**config.mk**
```make
export PLATFORM = asap7
export DESIGN_NAME = adc_frame_packetizer
export DESIGN_NICKNAME = d
export VERILOG_FILES = /design/src/rtl/adc_frame_packetizer.sv
export SDC_FILE = /design/constraint.sdc
export NUM_CORES = 1
export LEC_CHECK = 0
export BUFFER_PORTS_ARGS = -buffer_cell BUFx3_ASAP7_75t_R
export CORE_ASPECT_RATIO = 2
export CORE_UTILIZATION = 55
export CORNER = TC
export DETAILED_ROUTE_END_ITERATION = 6
export GPL_TIMING_DRIVEN = 0
export HOLD_SLACK_MARGIN = 12.0
export PLACE_DENSITY = 0.8
export SLEW_MARGIN = 20
export SYNTH_ARGS = -nofsm -noshare
export SYNTH_HDL_FRONTEND = slang
export SYNTH_SLANG_ARGS = --single-unit
```
**constraint.sdc**
```tcl
# times in ps, capacitances in fF
create_clock -name clk -period 402 [get_ports clk]
set_input_delay 80.4 -clock clk [delete_from_list [all_inputs] [get_ports clk]]
set_output_delay 80.4 -clock clk [all_outputs]
set_load 1 [all_outputs]
```
**src/rtl/adc_frame_packetizer.sv**
```systemverilog
// Packs one multi-channel ADC sample set into a byte frame
// (SYNC, SEQ, data MSB/LSB per channel, XOR checksum) on an AXI-stream byte source.
module adc_frame_packetizer #(
  parameter int          CHANNELS  = 2,
  parameter logic [7:0]  SYNC_BYTE = 8'hA5
) (
  input  logic                    clk,
  input  logic                    rst,
  input  logic [16*CHANNELS-1:0]  sample_data,
  input  logic                    sample_valid,
  output logic                    sample_ready,
  output logic [7:0]              source_tdata,
  output logic                    source_tvalid,
  input  logic                    source_tready,
  output logic                    source_tlast,
  output logic [15:0]             dropped_count
);

  localparam int NBYTES = 2 * CHANNELS;
  localparam int IDXW   = $clog2(NBYTES);
  localparam logic [IDXW-1:0] LAST_IDX = IDXW'(NBYTES - 1);

  typedef enum logic [2:0] {S_IDLE, S_SYNC, S_SEQ, S_DATA, S_CHK} state_t;

  state_t                  state_q, state_d;
  logic [IDXW-1:0]         idx_q, idx_d;
  logic [16*CHANNELS-1:0]  hold_q, hold_d;
  logic [7:0]              seq_q, seq_d;
  logic [7:0]              chk_q, chk_d;
  logic [7:0]              tdata_q, tdata_d;
  logic                    tvalid_q, tvalid_d;
  logic                    tlast_q, tlast_d;
  logic                    ready_q, ready_d;
  logic [15:0]             drop_q, drop_d;
  logic [7:0]              nxt_byte;
  logic                    hs;

  // Byte following the one at idx_q; byte j is the MSB (even j) or LSB of channel j/2.
  always_comb begin
    nxt_byte = '0;
    for (int j = 1; j < NBYTES; j++)
      if (idx_q == IDXW'(j - 1)) nxt_byte = hold_q[8*(j^1) +: 8];
  end

  always_comb begin
    hs       = tvalid_q && source_tready;
    state_d  = state_q;
    idx_d    = idx_q;
    hold_d   = hold_q;
    seq_d    = seq_q;
    chk_d    = chk_q;
    tdata_d  = tdata_q;
    tvalid_d = tvalid_q;
    tlast_d  = tlast_q;
    drop_d   = drop_q;

    if (sample_valid && !ready_q && drop_q != 16'hFFFF) drop_d = drop_q + 16'd1;

    // Outputs are only ever reloaded on an accept or a handshake, so they hold while stalled.
    case (state_q)
      S_IDLE: if (sample_valid && ready_q) begin
        hold_d   = sample_data;
        state_d  = S_SYNC;
        tvalid_d = 1'b1;
        tdata_d  = SYNC_BYTE;
      end
      S_SYNC: if (hs) begin
        state_d = S_SEQ;
        tdata_d = seq_q;
      end
      S_SEQ: if (hs) begin
        chk_d   = seq_q;
        state_d = S_DATA;
        idx_d   = '0;
        tdata_d = hold_q[15:8];
      end
      S_DATA: if (hs) begin
        chk_d = chk_q ^ tdata_q;
        if (idx_q == LAST_IDX) begin
          state_d = S_CHK;
          idx_d   = '0;
          tdata_d = chk_d;
          tlast_d = 1'b1;
        end else begin
          idx_d   = idx_q + IDXW'(1);
          tdata_d = nxt_byte;
        end
      end
      S_CHK: if (hs) begin
        state_d  = S_IDLE;
        tvalid_d = 1'b0;
        tlast_d  = 1'b0;
        tdata_d  = '0;
        seq_d    = seq_q + 8'd1;
        chk_d    = '0;
      end
      default: state_d = S_IDLE;
    endcase

    ready_d = (state_d == S_IDLE);
  end

  always_ff @(posedge clk) begin
    if (rst) begin
      state_q  <= S_IDLE;
      idx_q    <= '0;
      hold_q   <= '0;
      seq_q    <= '0;
      chk_q    <= '0;
      tdata_q  <= '0;
      tvalid_q <= 1'b0;
      tlast_q  <= 1'b0;
      ready_q  <= 1'b0;
      drop_q   <= '0;
    end else begin
      state_q  <= state_d;
      idx_q    <= idx_d;
      hold_q   <= hold_d;
      seq_q    <= seq_d;
      chk_q    <= chk_d;
      tdata_q  <= tdata_d;
      tvalid_q <= tvalid_d;
      tlast_q  <= tlast_d;
      ready_q  <= ready_d;
      drop_q   <= drop_d;
    end
  end

  assign sample_ready  = ready_q;
  assign source_tdata  = tdata_q;
  assign source_tvalid = tvalid_q;
  assign source_tlast  = tlast_q;
  assign dropped_count = drop_q;

endmodule
```
# == Word-level counts from Yosys, hierarchy flattened ==
# Index checks and enable logic that the tools add are counted.
# totals
reg_bits,80
latchBits,0
ram_bits,0
rom_bits,0
output_inout_bits,27
elab_cells,77
memories,0
# classes
addsub,3
mul,0
n_div,0
magnitude_cmp,0
n_eq_ne,14
shift,0
mux,29
bitwise_logic,1
reduce_logical,20
# ops
op,n
$mux W8,10
$pmux W8 S5,1
$pmux W8 S3,1
$mux W3,6
$add A16 B1 Y16 const B,1
$ne A16 B16 Y1 const B,1
$pmux W3 S5,1
$ne A2 B2 Y1 const B,6
$add A8 B1 Y8 const B,1
$reduce_and A4 Y1,2
$xor A8 B8 Y8,1
$eq A3 B2 Y1 const B,2
$logic_not A3 Y1,2
$mux W2,3
$reduce_and A3 Y1,2
$reduce_and A6 Y1,1
$reduce_bool A2 Y1,3
$reduce_bool A5 Y1,1
$eq A2 B2 Y1 const B,2
$logic_and A1 B1 Y1,4
$mux W1,4
$pmux W1 S2,2
$pmux W2 S2,1
$reduce_and A2 Y1,2
other kinds (7),7

# == Longest topological paths before layout ==
# Gate-level depths: netlist of the first run.
# logic_depth
ltp_word,7
mapped_depth,7

# == Worst setup path after synthesis of the first run ==
# OpenSTA, ideal clock, no wires.
# synth_path
kind,register -> register
start,"register drop_q[0], in the netlist dropped_count[0]"
end,"register drop_q[14], in the netlist dropped_count[14]"
t_arrival_ps,323.5
slack_ps,71.8
stages_incl_launch_ff,8
n_path_buf,2
synth_period_minus_slack_ps,330.2
path_cell_list,DFFHQNx1 > BUFx6f > OR5x1 > BUFx6f > OR4x1 > OR5x1 > OR5x1 > OA211x2
# synth_via
elab_chain_cells,2
elab_cells_between_ends,3
cone_classes,add/sub (1); eq/ne (1); reduce/logical (1)
# synth_rtl
element,line_no,source
"start, declared",34,"logic [15:0] drop_q, drop_d;"
"start signal, assigned",125,drop_q <= drop_d;
"parallel branches: the longest is 2 deep, another holds $add A16 B1 Y16",-,
# Parallel ways; which one is timed is not known.
# A chain may end at the register's enable or synchronous reset.

# == Worst setup path in the final report of the first run ==
# layout_path
start,"register drop_q[1], in the netlist dropped_count[1]"
end,"register drop_q[14], in the netlist dropped_count[14]"
# Same word-level chain as after synthesis.

==> results of run 1 <==
[routing by layer]
metal,GRT usage,vias to the layer above
M7,0,-
M6,0,0
M5,0.0444,0
M4,0.0234,53
M3,0.260,194
M2,0.167,2276
M1,-,1658
[worst paths after layout]
kind,slack (ps),startpoint,cells after the start,endpoint
worst max-delay path,51,dropped_count[1]$_SDFFE_PP0P_,6,dropped_count[14]$_SDFFE_PP0P_
worst min-delay path,41,rst,2,source_tdata[7]$_SDFFE_PP0P_
worst max register to register,51,dropped_count[1]$_SDFFE_PP0P_,6,dropped_count[14]$_SDFFE_PP0P_
worst min register to register,62,chk_q[5]$_SDFFE_PP0P_,1,chk_q[5]$_SDFFE_PP0P_
[worst max-delay path, stage by stage (launching register included)]
cell	delay [ps]
DFFHQNx1	71
OR5x1	52
BUFx6f	24
OR4x1	44
OR5x1	65
OR5x1	51
OA211x2	37
[logic make-up after synthesis]
kind of cell | count (synthesis) | synth area share
flip-flops | 80 | 0.406
XOR/XNOR | 14 | 0.0391
buffers and inverters | 75 | 0.0739
AND/OR/NAND/NOR | 134 | 0.212
AO/OA/AOI/OAI | 129 | 0.269
[area by class of cell]
type | count | area [sq um] | share of cell area
plain buffers | 28 | 2.19 | 0.0323
clock buffers | 11 | 1.43 | 0.0211
clock inverters | 4 | 0.321 | 0.00474
flip-flops and latches | 80 | 23.3 | 0.345
repair buffers | 61 | 5.34 | 0.0789
inverters | 47 | 2.06 | 0.0304
multi-input cells | 277 | 29.9 | 0.442
well taps | 106 | 3.09 | 0.0457
[registers in the layout (all words and copies together) (netlist names)]
name           cells
hold_q            32
dropped_count     16
chk_q              8
seq_q              8
source_tdata       8
state_q            3
idx_q              2
sample_ready       1
source_tlast       1
source_tvalid      1
[through the flow]
| stage | cells | util |
|---|---|---|
| after floorplan | 432 | - |
| after global placement | 599 | 0.641 |
| after detailed placement | 599 | 0.641 |
| after CTS | 614 | 0.658 |
| after global routing | 614 | 0.658 |
| final | 614 | 0.658 |
[power by group through the flow]
stage          Sequential, mW  Clock (mW)  Combinational [mW]
2_1_floorplan           0.272           0              0.0551
3_3_place_gp            0.274           0              0.0742
3_5_place_dp            0.274           0              0.0748
4_1_cts                 0.264       0.156              0.0752
5_1_grt                 0.265       0.163              0.0788
6_report                0.264       0.155              0.0752
[layout by cell type (no fill, tap or decap), types with 2 or more instances in the layout]
cell and instances:
DFFHQNx1 80, BUFx3 61, NAND2x1 60, INVx1 47
OA211x2 47, BUFx2 27, AO21x1 24, AND3x1 19
AND2x2 14, OR3x1 11, OAI21x1 11, AO221x1 11
OA21x2 9, BUFx4 9, XNOR2x2 8, NOR2x1 8
OR4x1 7, OAI22x1 7, OR5x1 6, OR2x2 6
XOR2x2 6, AOI21x1 6, AOI221x1 5, AOI211x1 3
OA22x2 3, INVx3 3, BUFx6f 2, AO22x1 2
NOR3x1 2
==> key figures, run 1 <==
Floorplanning
  • Site Rows: 53
  • Die X: 9.23 um
  • Chip Height: 16.5 um
  • Core area: 103 sq um
  • Initial Utilization: 0.559
  • Number of I/O pins: 63
  • Die ar.: 152 sq um

Clock network
  • H-tree depth: 3
  • CTS tree: built
  • Latest clock arrival within the worst-skew pair: 65 ps
  • CTS max path bufs: 2
  • Setup bufs post-CTS: 0
  • Hold_buf cts: 0
  • Inserted Clock Buffers: 9
  • Root Driver: BUFx4
  • Worst-path clk slew: 26 ps
  • Post-cts sizing count: 0
  • CTS sink cnt: 80

Placed design
  • Final HPWL DP: 994 um
  • Port buffer count: 61
  • Routability congestion estimate: 0.546
  • DP Area: 65.9 sq um
  • Dpl ws: 59.9 ps

Route
  • Routed WL: 1250 um
  • Post-DRT Antenna Nets: 0
  • Via-per-instance ratio: 6.81
  • DR pass1 iterations: 3
  • Routed WL per cell: 2.03 um
  • Top Metal Used: M5
  • M3 wire len: 739 um
  • M4 wire len: 57 um
  • Initial DRC Count: 86
  • # DRC: 0
  • DR vias: 4,181
  • WL M2: 387 um

Power
  • NetSw: 129 uW
  • Maximum VDD drop: 2.10 mV
  • Leak Pwr: 62.2 nW
  • Tot Pwr: 495 uW
  • Net Sw Frac: 0.261
  • Clock network fraction of total power: 0.314
  • Logic pwr share: 0.152
  • Power Dens Cells: 7310 nW/um^2
  • Power Internal: 365 uW
  • Seq pwr share: 0.534

Job
  • Total of max-cap violations: 0

Cells and area
  • ANT cells: 0
  • # fillers: 564
  • Cell area after layout: 67.6 sq um
  • Proportion of layout cells with a drive suffix above 1: 0.388
  • Final #Nets: 540
  • Area Overhead vs Synth: 17.7%

Setup path
  • Worst Path Arrival: 410 ps
  • CP Capture Type: register
  • Worst EP required: 462 ps
  • Startpoint Class: register
  • CP Class: register to register
  • Crit Path Max Fanout: 8

STA
  • Rel. slew slack: 0.729
  • Hold Slack: 41.2 ps
  • # setup viols final: 0
  • Period minus WS final: 351 ps
  • Slew @ Worst Pin: 86.7 ps
  • F_max: 2850 MHz
  • Final TNS setup: 0 ps
  • Final number of hold-violating endpoints: 0
  • RSZ-0062 raised after global routing: no
  • Tcrit/Tclk final: 0.872
  • Clock Skew: 4.08 ps
  • Pins Over Slew Limit: 0
  • PnR worst setup slack: 51.5 ps

Logic synthesis
  • Top-area cell type share of the netlist area: 0.406
  • Commonest cells post-synth: DFFHQNx1, NAND2x1, INVx1, OA211x2, BUFx2
  • Net count after synthesis: 468
  • Synth area leader: DFFHQNx1
  • Syn Inst Count: 432
  • Syn_area_per_cell: 0.133 sq um
  • Netlist cell types: 28
  • Synthesis-stage register bit count: 80
  • Leading cell type by number of instances after synthesis: DFFHQNx1
  • Ys Warns: 1
  • Ys async rst share: 0
  • Seq/Total Area, Yosys: 0.406
  • Post-synth top flop: DFFHQNx1
  • Largest cells by area after synthesis: DFFHQNx1, OA211x2, NAND2x1
  • Syn Std Cell Area: 57.4 sq um

Worst hold path
  • Hold/Removal Path Class: input port to register

Run status
  • Status: completed

GRT
  • Gr usage total: 0.103
  • Grt total ovfl: 0
  • Largest net degree at the start of global routing: 14
  • First-pass GRT wire length: 1940 um
  • Vias in the first global route: 4,181
Note: power is estimated with default switching activity, not from simulation.
==> run 2, diff against run 1 <==
CORE_UTILIZATION = 50   (was 55)
PLACE_DENSITY = 0.74   (was 0.8)
==> run 2 against run 1 <==
  * Core utilization down 4.5 points
  * Sequential power hardly changed
  * Count of clock-buffer cells in the layout rose by 3
  * Clock power is 25% higher
  * Die area up 8.3%
  * Routed wire length is 2.3% higher
  * Critical endpoint unchanged
  * Worst hold slack got worse by 5.1 ps
  * Non-clock buffer count stayed put
  * Setup slack gained 3.3 ps
  * Clock skew grew 0.76 ps
==> key figures, run 2 (synthesized netlist as in run 1, its figures left out) <==
Power
  • NetSw: 131 uW (+1.5%)
  • Tot Pwr: 533 uW (+7.8%)
  • Clock network fraction of total power: 0.364 (+0.050)
  • Power Dens Cells: 7810 nW/um^2 (+6.7%)
  • Maximum VDD drop: 2.52 mV (+20%)
  • Seq pwr share: 0.495 (-0.039)
  • Net Sw Frac: 0.246 (-0.0154)
  • Logic pwr share: 0.141 (-0.011)
  • Leak Pwr: 63.2 nW (+1.5%)
  • Power Internal: 402 uW (+10%)

Route
  • M4 wire len: 75 um (+32%)
  • Routed WL per cell: 2.06 um (+1.5%)
  • Post-DRT Antenna Nets: 0 (unchanged)
  • # DRC: 0 (unchanged)
  • DR pass1 iterations: 4 (+1)
  • Initial DRC Count: 135 (+57%)
  • M3 wire len: 769 um (+4.1%)
  • WL M2: 382 um (-1.3%)
  • Via-per-instance ratio: 6.72 (-1.4%)
  • DR vias: 4,158 (-0.55%)
  • Routed WL: 1280 um (+2.3%)

STA
  • Period minus WS final: 347 ps (-3.27 ps)
  • PnR worst setup slack: 54.8 ps (+3.27 ps)
  • Clock Skew: 4.84 ps (+0.763 ps)
  • Rel. slew slack: 0.725 (-0.00358)
  • Final number of hold-violating endpoints: 0 (unchanged)
  • Hold Slack: 36.1 ps (-5.10 ps)
  • Pins Over Slew Limit: 0 (unchanged)
  • RSZ-0062 raised after global routing: no
  • Tcrit/Tclk final: 0.864 (-0.00813)
  • Final TNS setup: 0 ps (unchanged)
  • F_max: 2880 MHz (+0.94%)
  • # setup viols final: 0 (unchanged)
  • Slew @ Worst Pin: 87.8 ps (+1.15 ps)

Setup path
  • Startpoint Class: register
  • Flop-to-flop setup slack: 55 ps (+3 ps)
  • Launching point of the worst reg2reg path: dropped_count[0]$_SDFFE_PP0P_
  • Worst Path Arrival: 410 ps (about the same)
  • Reg-to-Reg End: dropped_count[14]$_SDFFE_PP0P_
  • Crit Path Max Fanout: 8 (unchanged)
  • CP Class: register to register
  • CP Capture Type: register
  • R2R depth: 7 (+1)
  • Worst EP required: 465 ps (+3 ps)

GRT
  • Grt total ovfl: 0 (unchanged)
  • First-pass GRT wire length: 1980 um (+1.6%)
  • Gr usage total: 0.0974 (-0.00596)
  • Vias in the first global route: 4,046 (-3.2%)
  • Largest net degree at the start of global routing: 14 (unchanged)

Cells and area
  • ANT cells: 0 (unchanged)
  • Most flops, register: hold_q
  • Most frequent cells in the layout: DFFHQNx1, BUFx3, NAND2x1, INVx1, OA211x2
  • Area Overhead vs Synth: 18.9%
  • # fillers: 637 (+13%)
  • Cell area after layout: 68.3 sq um (+1.0%)
  • Final #Nets: 540 (unchanged)
  • Commonest non-fill, non-tap cell in the layout: DFFHQNx1
  • Max reg flops: 32 (unchanged)
  • Proportion of layout cells with a drive suffix above 1: 0.389 (+0.00120)

Clock network
  • Worst-path clk slew: 25 ps (about the same)
  • CTS max path bufs: 2 (unchanged)
  • H-tree depth: 3 (unchanged)
  • Hold_buf cts: 0 (unchanged)
  • Post-cts sizing count: 0 (unchanged)
  • CTS sink cnt: 80 (unchanged)
  • Setup bufs post-CTS: 0 (unchanged)
  • CTS tree: built
  • Latest clock arrival within the worst-skew pair: 66 ps (+2 ps)
  • Root Driver: BUFx4
  • Inserted Clock Buffers: 9 (unchanged)

Floorplanning
  • Die ar.: 164 sq um (+8.3%)
  • Die X: 9.58 um (+3.8%)
  • Core area: 111 sq um (+8.5%)
  • Site Rows: 55 (+3.8%)
  • Chip Height: 17.2 um (+4.3%)
  • Initial Utilization: 0.515 (-0.0436)
  • Number of I/O pins: 63 (unchanged)

Worst hold path
  • Hold Path Sink: source_tdata[5]$_SDFFE_PP0P_
  • Hold/Removal Path Class: input port to register
  • Worst Hold Depth: 2 (unchanged)
  • Hold_sp: rst

Placed design
  • Routability congestion estimate: 0.557 (+2.1%)
  • Port buffer count: 61 (unchanged)
  • Final HPWL DP: 1010 um (+1.9%)
  • DP Area: 66.0 sq um (+0.18%)
  • Dpl ws: 59.2 ps (-0.700 ps)

Job
  • Total of max-cap violations: 0 (unchanged)

Run status
  • Status: completed
==> run 2: area by class of cell <==
class,count,area (sq um),area share
Buffer,28,2.19,0.0320
Clock buffer,14,2.19,0.0320
Clock inverter,2,0.146,0.00213
Inverter,47,2.06,0.0301
Multi-Input combinational cell,277,29.9,0.437
Sequential cell,80,23.3,0.341
Tap cell,110,3.21,0.0469
Timing Repair Buffer,61,5.34,0.0781
==> run 2: metal layers <==
layer / vias up / global-route usage / share of wire
M5: 2 / 0.0340 / 0.039
M7: - / 0 / 0
M4: 60 / 0.0263 / 0.059
M2: 2219 / 0.160 / 0.30
M1: 1659 / - / -
M3: 218 / 0.242 / 0.60
M6: 0 / 0 / 0
==> run 2: power by group through the flow <==
stage / combinational (mW) / clock [mW] / sequential, mW
after CTS: 0.0754 / 0.193 / 0.264
after global placement: 0.0746 / 0 / 0.274
final: 0.0753 / 0.194 / 0.264
after detailed placement: 0.0750 / 0 / 0.274
after global routing: 0.0789 / 0.199 / 0.265
after floorplan: 0.0551 / 0 / 0.272
==> run 2: worst max path at each step <==
stage | startpoint | end | slack (ps) | depth (start not counted)
after detailed placement | dropped_count[0]$_SDFFE_PP0P_ | dropped_count[14]$_SDFFE_PP0P_ | 59 | 7
after floorplan | dropped_count[0]$_SDFFE_PP0P_ | dropped_count[14]$_SDFFE_PP0P_ | 72 | 7
after CTS | dropped_count[0]$_SDFFE_PP0P_ | dropped_count[14]$_SDFFE_PP0P_ | 56 | 7
final | dropped_count[0]$_SDFFE_PP0P_ | dropped_count[14]$_SDFFE_PP0P_ | 55 | 7
after global placement | dropped_count[0]$_SDFFE_PP0P_ | dropped_count[14]$_SDFFE_PP0P_ | 63 | 7
after global routing | dropped_count[0]$_SDFFE_PP0P_ | dropped_count[14]$_SDFFE_PP0P_ | 47 | 7
==> run 2: through the flow <==
step | instances | utilization
global placement | 603 | 0.592
floorplan | 432 | -
finish | 619 | 0.613
detailed placement | 603 | 0.592
CTS | 619 | 0.613
global route | 619 | 0.613
==> run 2: critical path, stage by stage (launching register included) <==
cell	delay, ps
DFFHQNx1	56
BUFx6f	24
OR5x1	42
BUFx6f	24
OR4x1	44
OR5x1	65
OR5x1	51
OA211x2	36
==> run 3, diff against run 2 <==
CAP_MARGIN = 20   (was not set)
CORE_MARGIN = 2   (was not set)
==> run 3 against run 2 <==
  * Worst hold slack better by 3.6 ps
  * Sequential share of layout area up 0.38 points
  * First-iteration DRC count down 6.7%
  * Die area up 35%
  * Via count down 1.1%
  * Clock power down 26%
  * Global-route usage down 2.6 points
  * Clock skew down 0.47 ps
  * Cell area down 1.1%
  * Critical endpoint unchanged
  * Largest power group unchanged
==> key figures, run 3 (synthesized netlist as in run 1, its figures left out) <==
STA
  • Period minus WS final: 346 ps (-1.40 ps)
  • Pins Over Slew Limit: 0 (unchanged)
  • Clock Skew: 4.37 ps (-0.472 ps)
  • F_max: 2890 MHz (+0.40%)
  • Final number of hold-violating endpoints: 0 (unchanged)
  • Tcrit/Tclk final: 0.860 (-0.00348)
  • RSZ-0062 raised after global routing: no
  • # setup viols final: 0 (unchanged)
  • Rel. slew slack: 0.722 (-0.00372)
  • Hold Slack: 39.7 ps (+3.62 ps)
  • Final TNS setup: 0 ps (unchanged)
  • Slew @ Worst Pin: 89.0 ps (+1.19 ps)

Clock network
  • Inserted Clock Buffers: 9 (unchanged)
  • H-tree depth: 3 (unchanged)
  • CTS sink cnt: 80 (unchanged)
  • CTS tree: built
  • Latest clock arrival within the worst-skew pair: 64 ps (-2 ps)
  • Post-cts sizing count: 0 (unchanged)
  • Hold_buf cts: 0 (unchanged)
  • Setup bufs post-CTS: 0 (unchanged)
  • Worst-path clk slew: 25 ps (about the same)
  • Root Driver: BUFx4
  • CTS max path bufs: 2 (unchanged)

Power
  • Leak Pwr: 61.9 nW (-2.1%)
  • Maximum VDD drop: 1.64 mV (-35%)
  • Tot Pwr: 483 uW (-9.4%)
  • Power Dens Cells: 7150 nW/um^2 (-8.4%)

Setup path
  • Worst Path Arrival: 406 ps (-4 ps)
  • Launching point of the worst reg2reg path: dropped_count[0]$_SDFFE_PP0P_
  • Flop-to-flop setup slack: 56 ps (about the same)
  • Startpoint Class: register
  • Slowest stage delay, CP: 64 ps (about the same)
  • Reg-to-Reg End: dropped_count[14]$_SDFFE_PP0P_
  • CP Buf/Inv Count: 2 (unchanged)
  • Cells along the critical path: BUFx6f > OR5x1 > BUFx6f > OR4x1 > OR5x1 > OR5x1 > OA211x2
  • R2R depth: 7 (unchanged)
  • Worst EP required: 462 ps (-2 ps)
  • Worst path top cell family by delay: simple AND/OR/NAND/NOR gates
  • Cell mode on critical path: OR5x1
  • CP Class: register to register
  • Crit Path Max Fanout: 8 (unchanged)
  • CP Capture Type: register
  • Slowest-stage cell, CP: OR5x1

GRT
  • First-pass GRT wire length: 2020 um (+2.1%)
  • Largest net degree at the start of global routing: 13 (-1)
  • Vias in the first global route: 4,058 (+0.30%)
  • Grt total ovfl: 0 (unchanged)
  • Gr usage total: 0.0711 (-0.0263)

Floorplanning
  • Chip Height: 19.2 um (+12%)
  • Number of I/O pins: 63 (unchanged)
  • Site Rows: 55 (unchanged)
  • Core area: 111 sq um (unchanged)
  • Die X: 11.6 um (+21%)
  • Die ar.: 222 sq um (+35%)
  • Initial Utilization: 0.515 (unchanged)

Cells and area
  • Area Overhead vs Synth: 17.6%
  • Max reg flops: 32 (unchanged)
  • Post-layout util: 0.606 (-0.00680)
  • Commonest non-fill, non-tap cell in the layout: DFFHQNx1
  • Most frequent cells in the layout: DFFHQNx1, BUFx3, NAND2x1, INVx1, OA211x2
  • Proportion of layout cells with a drive suffix above 1: 0.388 (-0.00120)
  • Most flops, register: hold_q
  • ANT cells: 0 (unchanged)
  • Final #Nets: 540 (unchanged)

Route
  • Routed WL: 1310 um (+2.3%)
  • DR vias: 4,114 (-1.1%)
  • WL M2: 407 um (+6.5%)
  • M3 wire len: 743 um (-3.4%)
  • Top Metal Used: M5
  • Via-per-instance ratio: 6.66 (-0.90%)
  • DR pass1 iterations: 4 (unchanged)
  • Post-DRT Antenna Nets: 0 (unchanged)
  • M4 wire len: 88 um (+17%)
  • # DRC: 0 (unchanged)
  • Initial DRC Count: 126 (-6.7%)
  • Routed WL per cell: 2.11 um (+2.4%)

Worst hold path
  • Hold_sp: rst
  • Worst Hold Depth: 2 (unchanged)
  • Hold Path Sink: source_tdata[0]$_SDFFE_PP0P_
  • Hold/Removal Path Class: input port to register

Run status
  • Status: completed

Placed design
  • Final HPWL DP: 1060 um (+4.7%)
  • Routability congestion estimate: 0.532 (-4.6%)
  • Port buffer count: 61 (unchanged)

Job
  • Total of max-cap violations: 0 (unchanged)
==> run 3: cell count changes in the layout (fill, tap and decap cells not counted), sizes merged <==
cell / delta
BUF: -1
==> run 3: worst max-delay path by stage <==
stage,slack [ps],startpoint,cells after the start,end
final,56,dropped_count[0]$_SDFFE_PP0P_,7,dropped_count[14]$_SDFFE_PP0P_
after global routing,49,dropped_count[1]$_SDFFE_PP0P_,6,dropped_count[14]$_SDFFE_PP0P_
after CTS,56,dropped_count[1]$_SDFFE_PP0P_,6,dropped_count[14]$_SDFFE_PP0P_
after detailed placement,59,dropped_count[1]$_SDFFE_PP0P_,6,dropped_count[14]$_SDFFE_PP0P_
after global placement,62,dropped_count[1]$_SDFFE_PP0P_,6,dropped_count[14]$_SDFFE_PP0P_
after floorplan,72,dropped_count[0]$_SDFFE_PP0P_,7,dropped_count[14]$_SDFFE_PP0P_
==> run 3: final cells by class <==
class	count	area, sq um
tap	110	3.21
inverter	47	2.06
sequential	80	23.3
clock inverter	2	0.146
timing repair buffer	61	5.34
multi-input combinational	277	29.9
fill	649	43.9
clock buffer	13	1.43
buffer	28	2.19
==> run 3: where the power goes <==
part	internal [mW]	leakage, nW	switching [mW]
Combinational	0.0401	42.3	0.0351
Clock	0.0641	1.88	0.0798
Sequential	0.253	17.7	0.0110
==> run 3: per-layer routing <==
metal / track usage / vias to the layer above
M5: 0.0295 / 0
M7: 0 / -
M1: - / 1658
M2: 0.111 / 2221
M6: 0 / 0
M4: 0.0248 / 44
M3: 0.175 / 191
==> run 3: worst register-to-register path: cells and delay by family, from the launching register on <==
family / cells / stage delay [ps]
AND/OR/NAND/NOR: 4 / 203
flip-flops: 1 / 55
buffers and inverters: 2 / 48
AO/OA/AOI/OAI: 1 / 37
==> run 3: stage by stage <==
stage | setup slack (ps) | cell area [sq um] | cells
2_1_floorplan | 71.8 | 57.4 | 432
3_3_place_gp | 61.9 | 66.0 | 603
3_5_place_dp | 59.4 | 66.0 | 603
4_1_cts | 55.9 | 67.6 | 618
5_1_grt | 49.2 | 67.6 | 618
6_report | 56.2 | 67.6 | 618
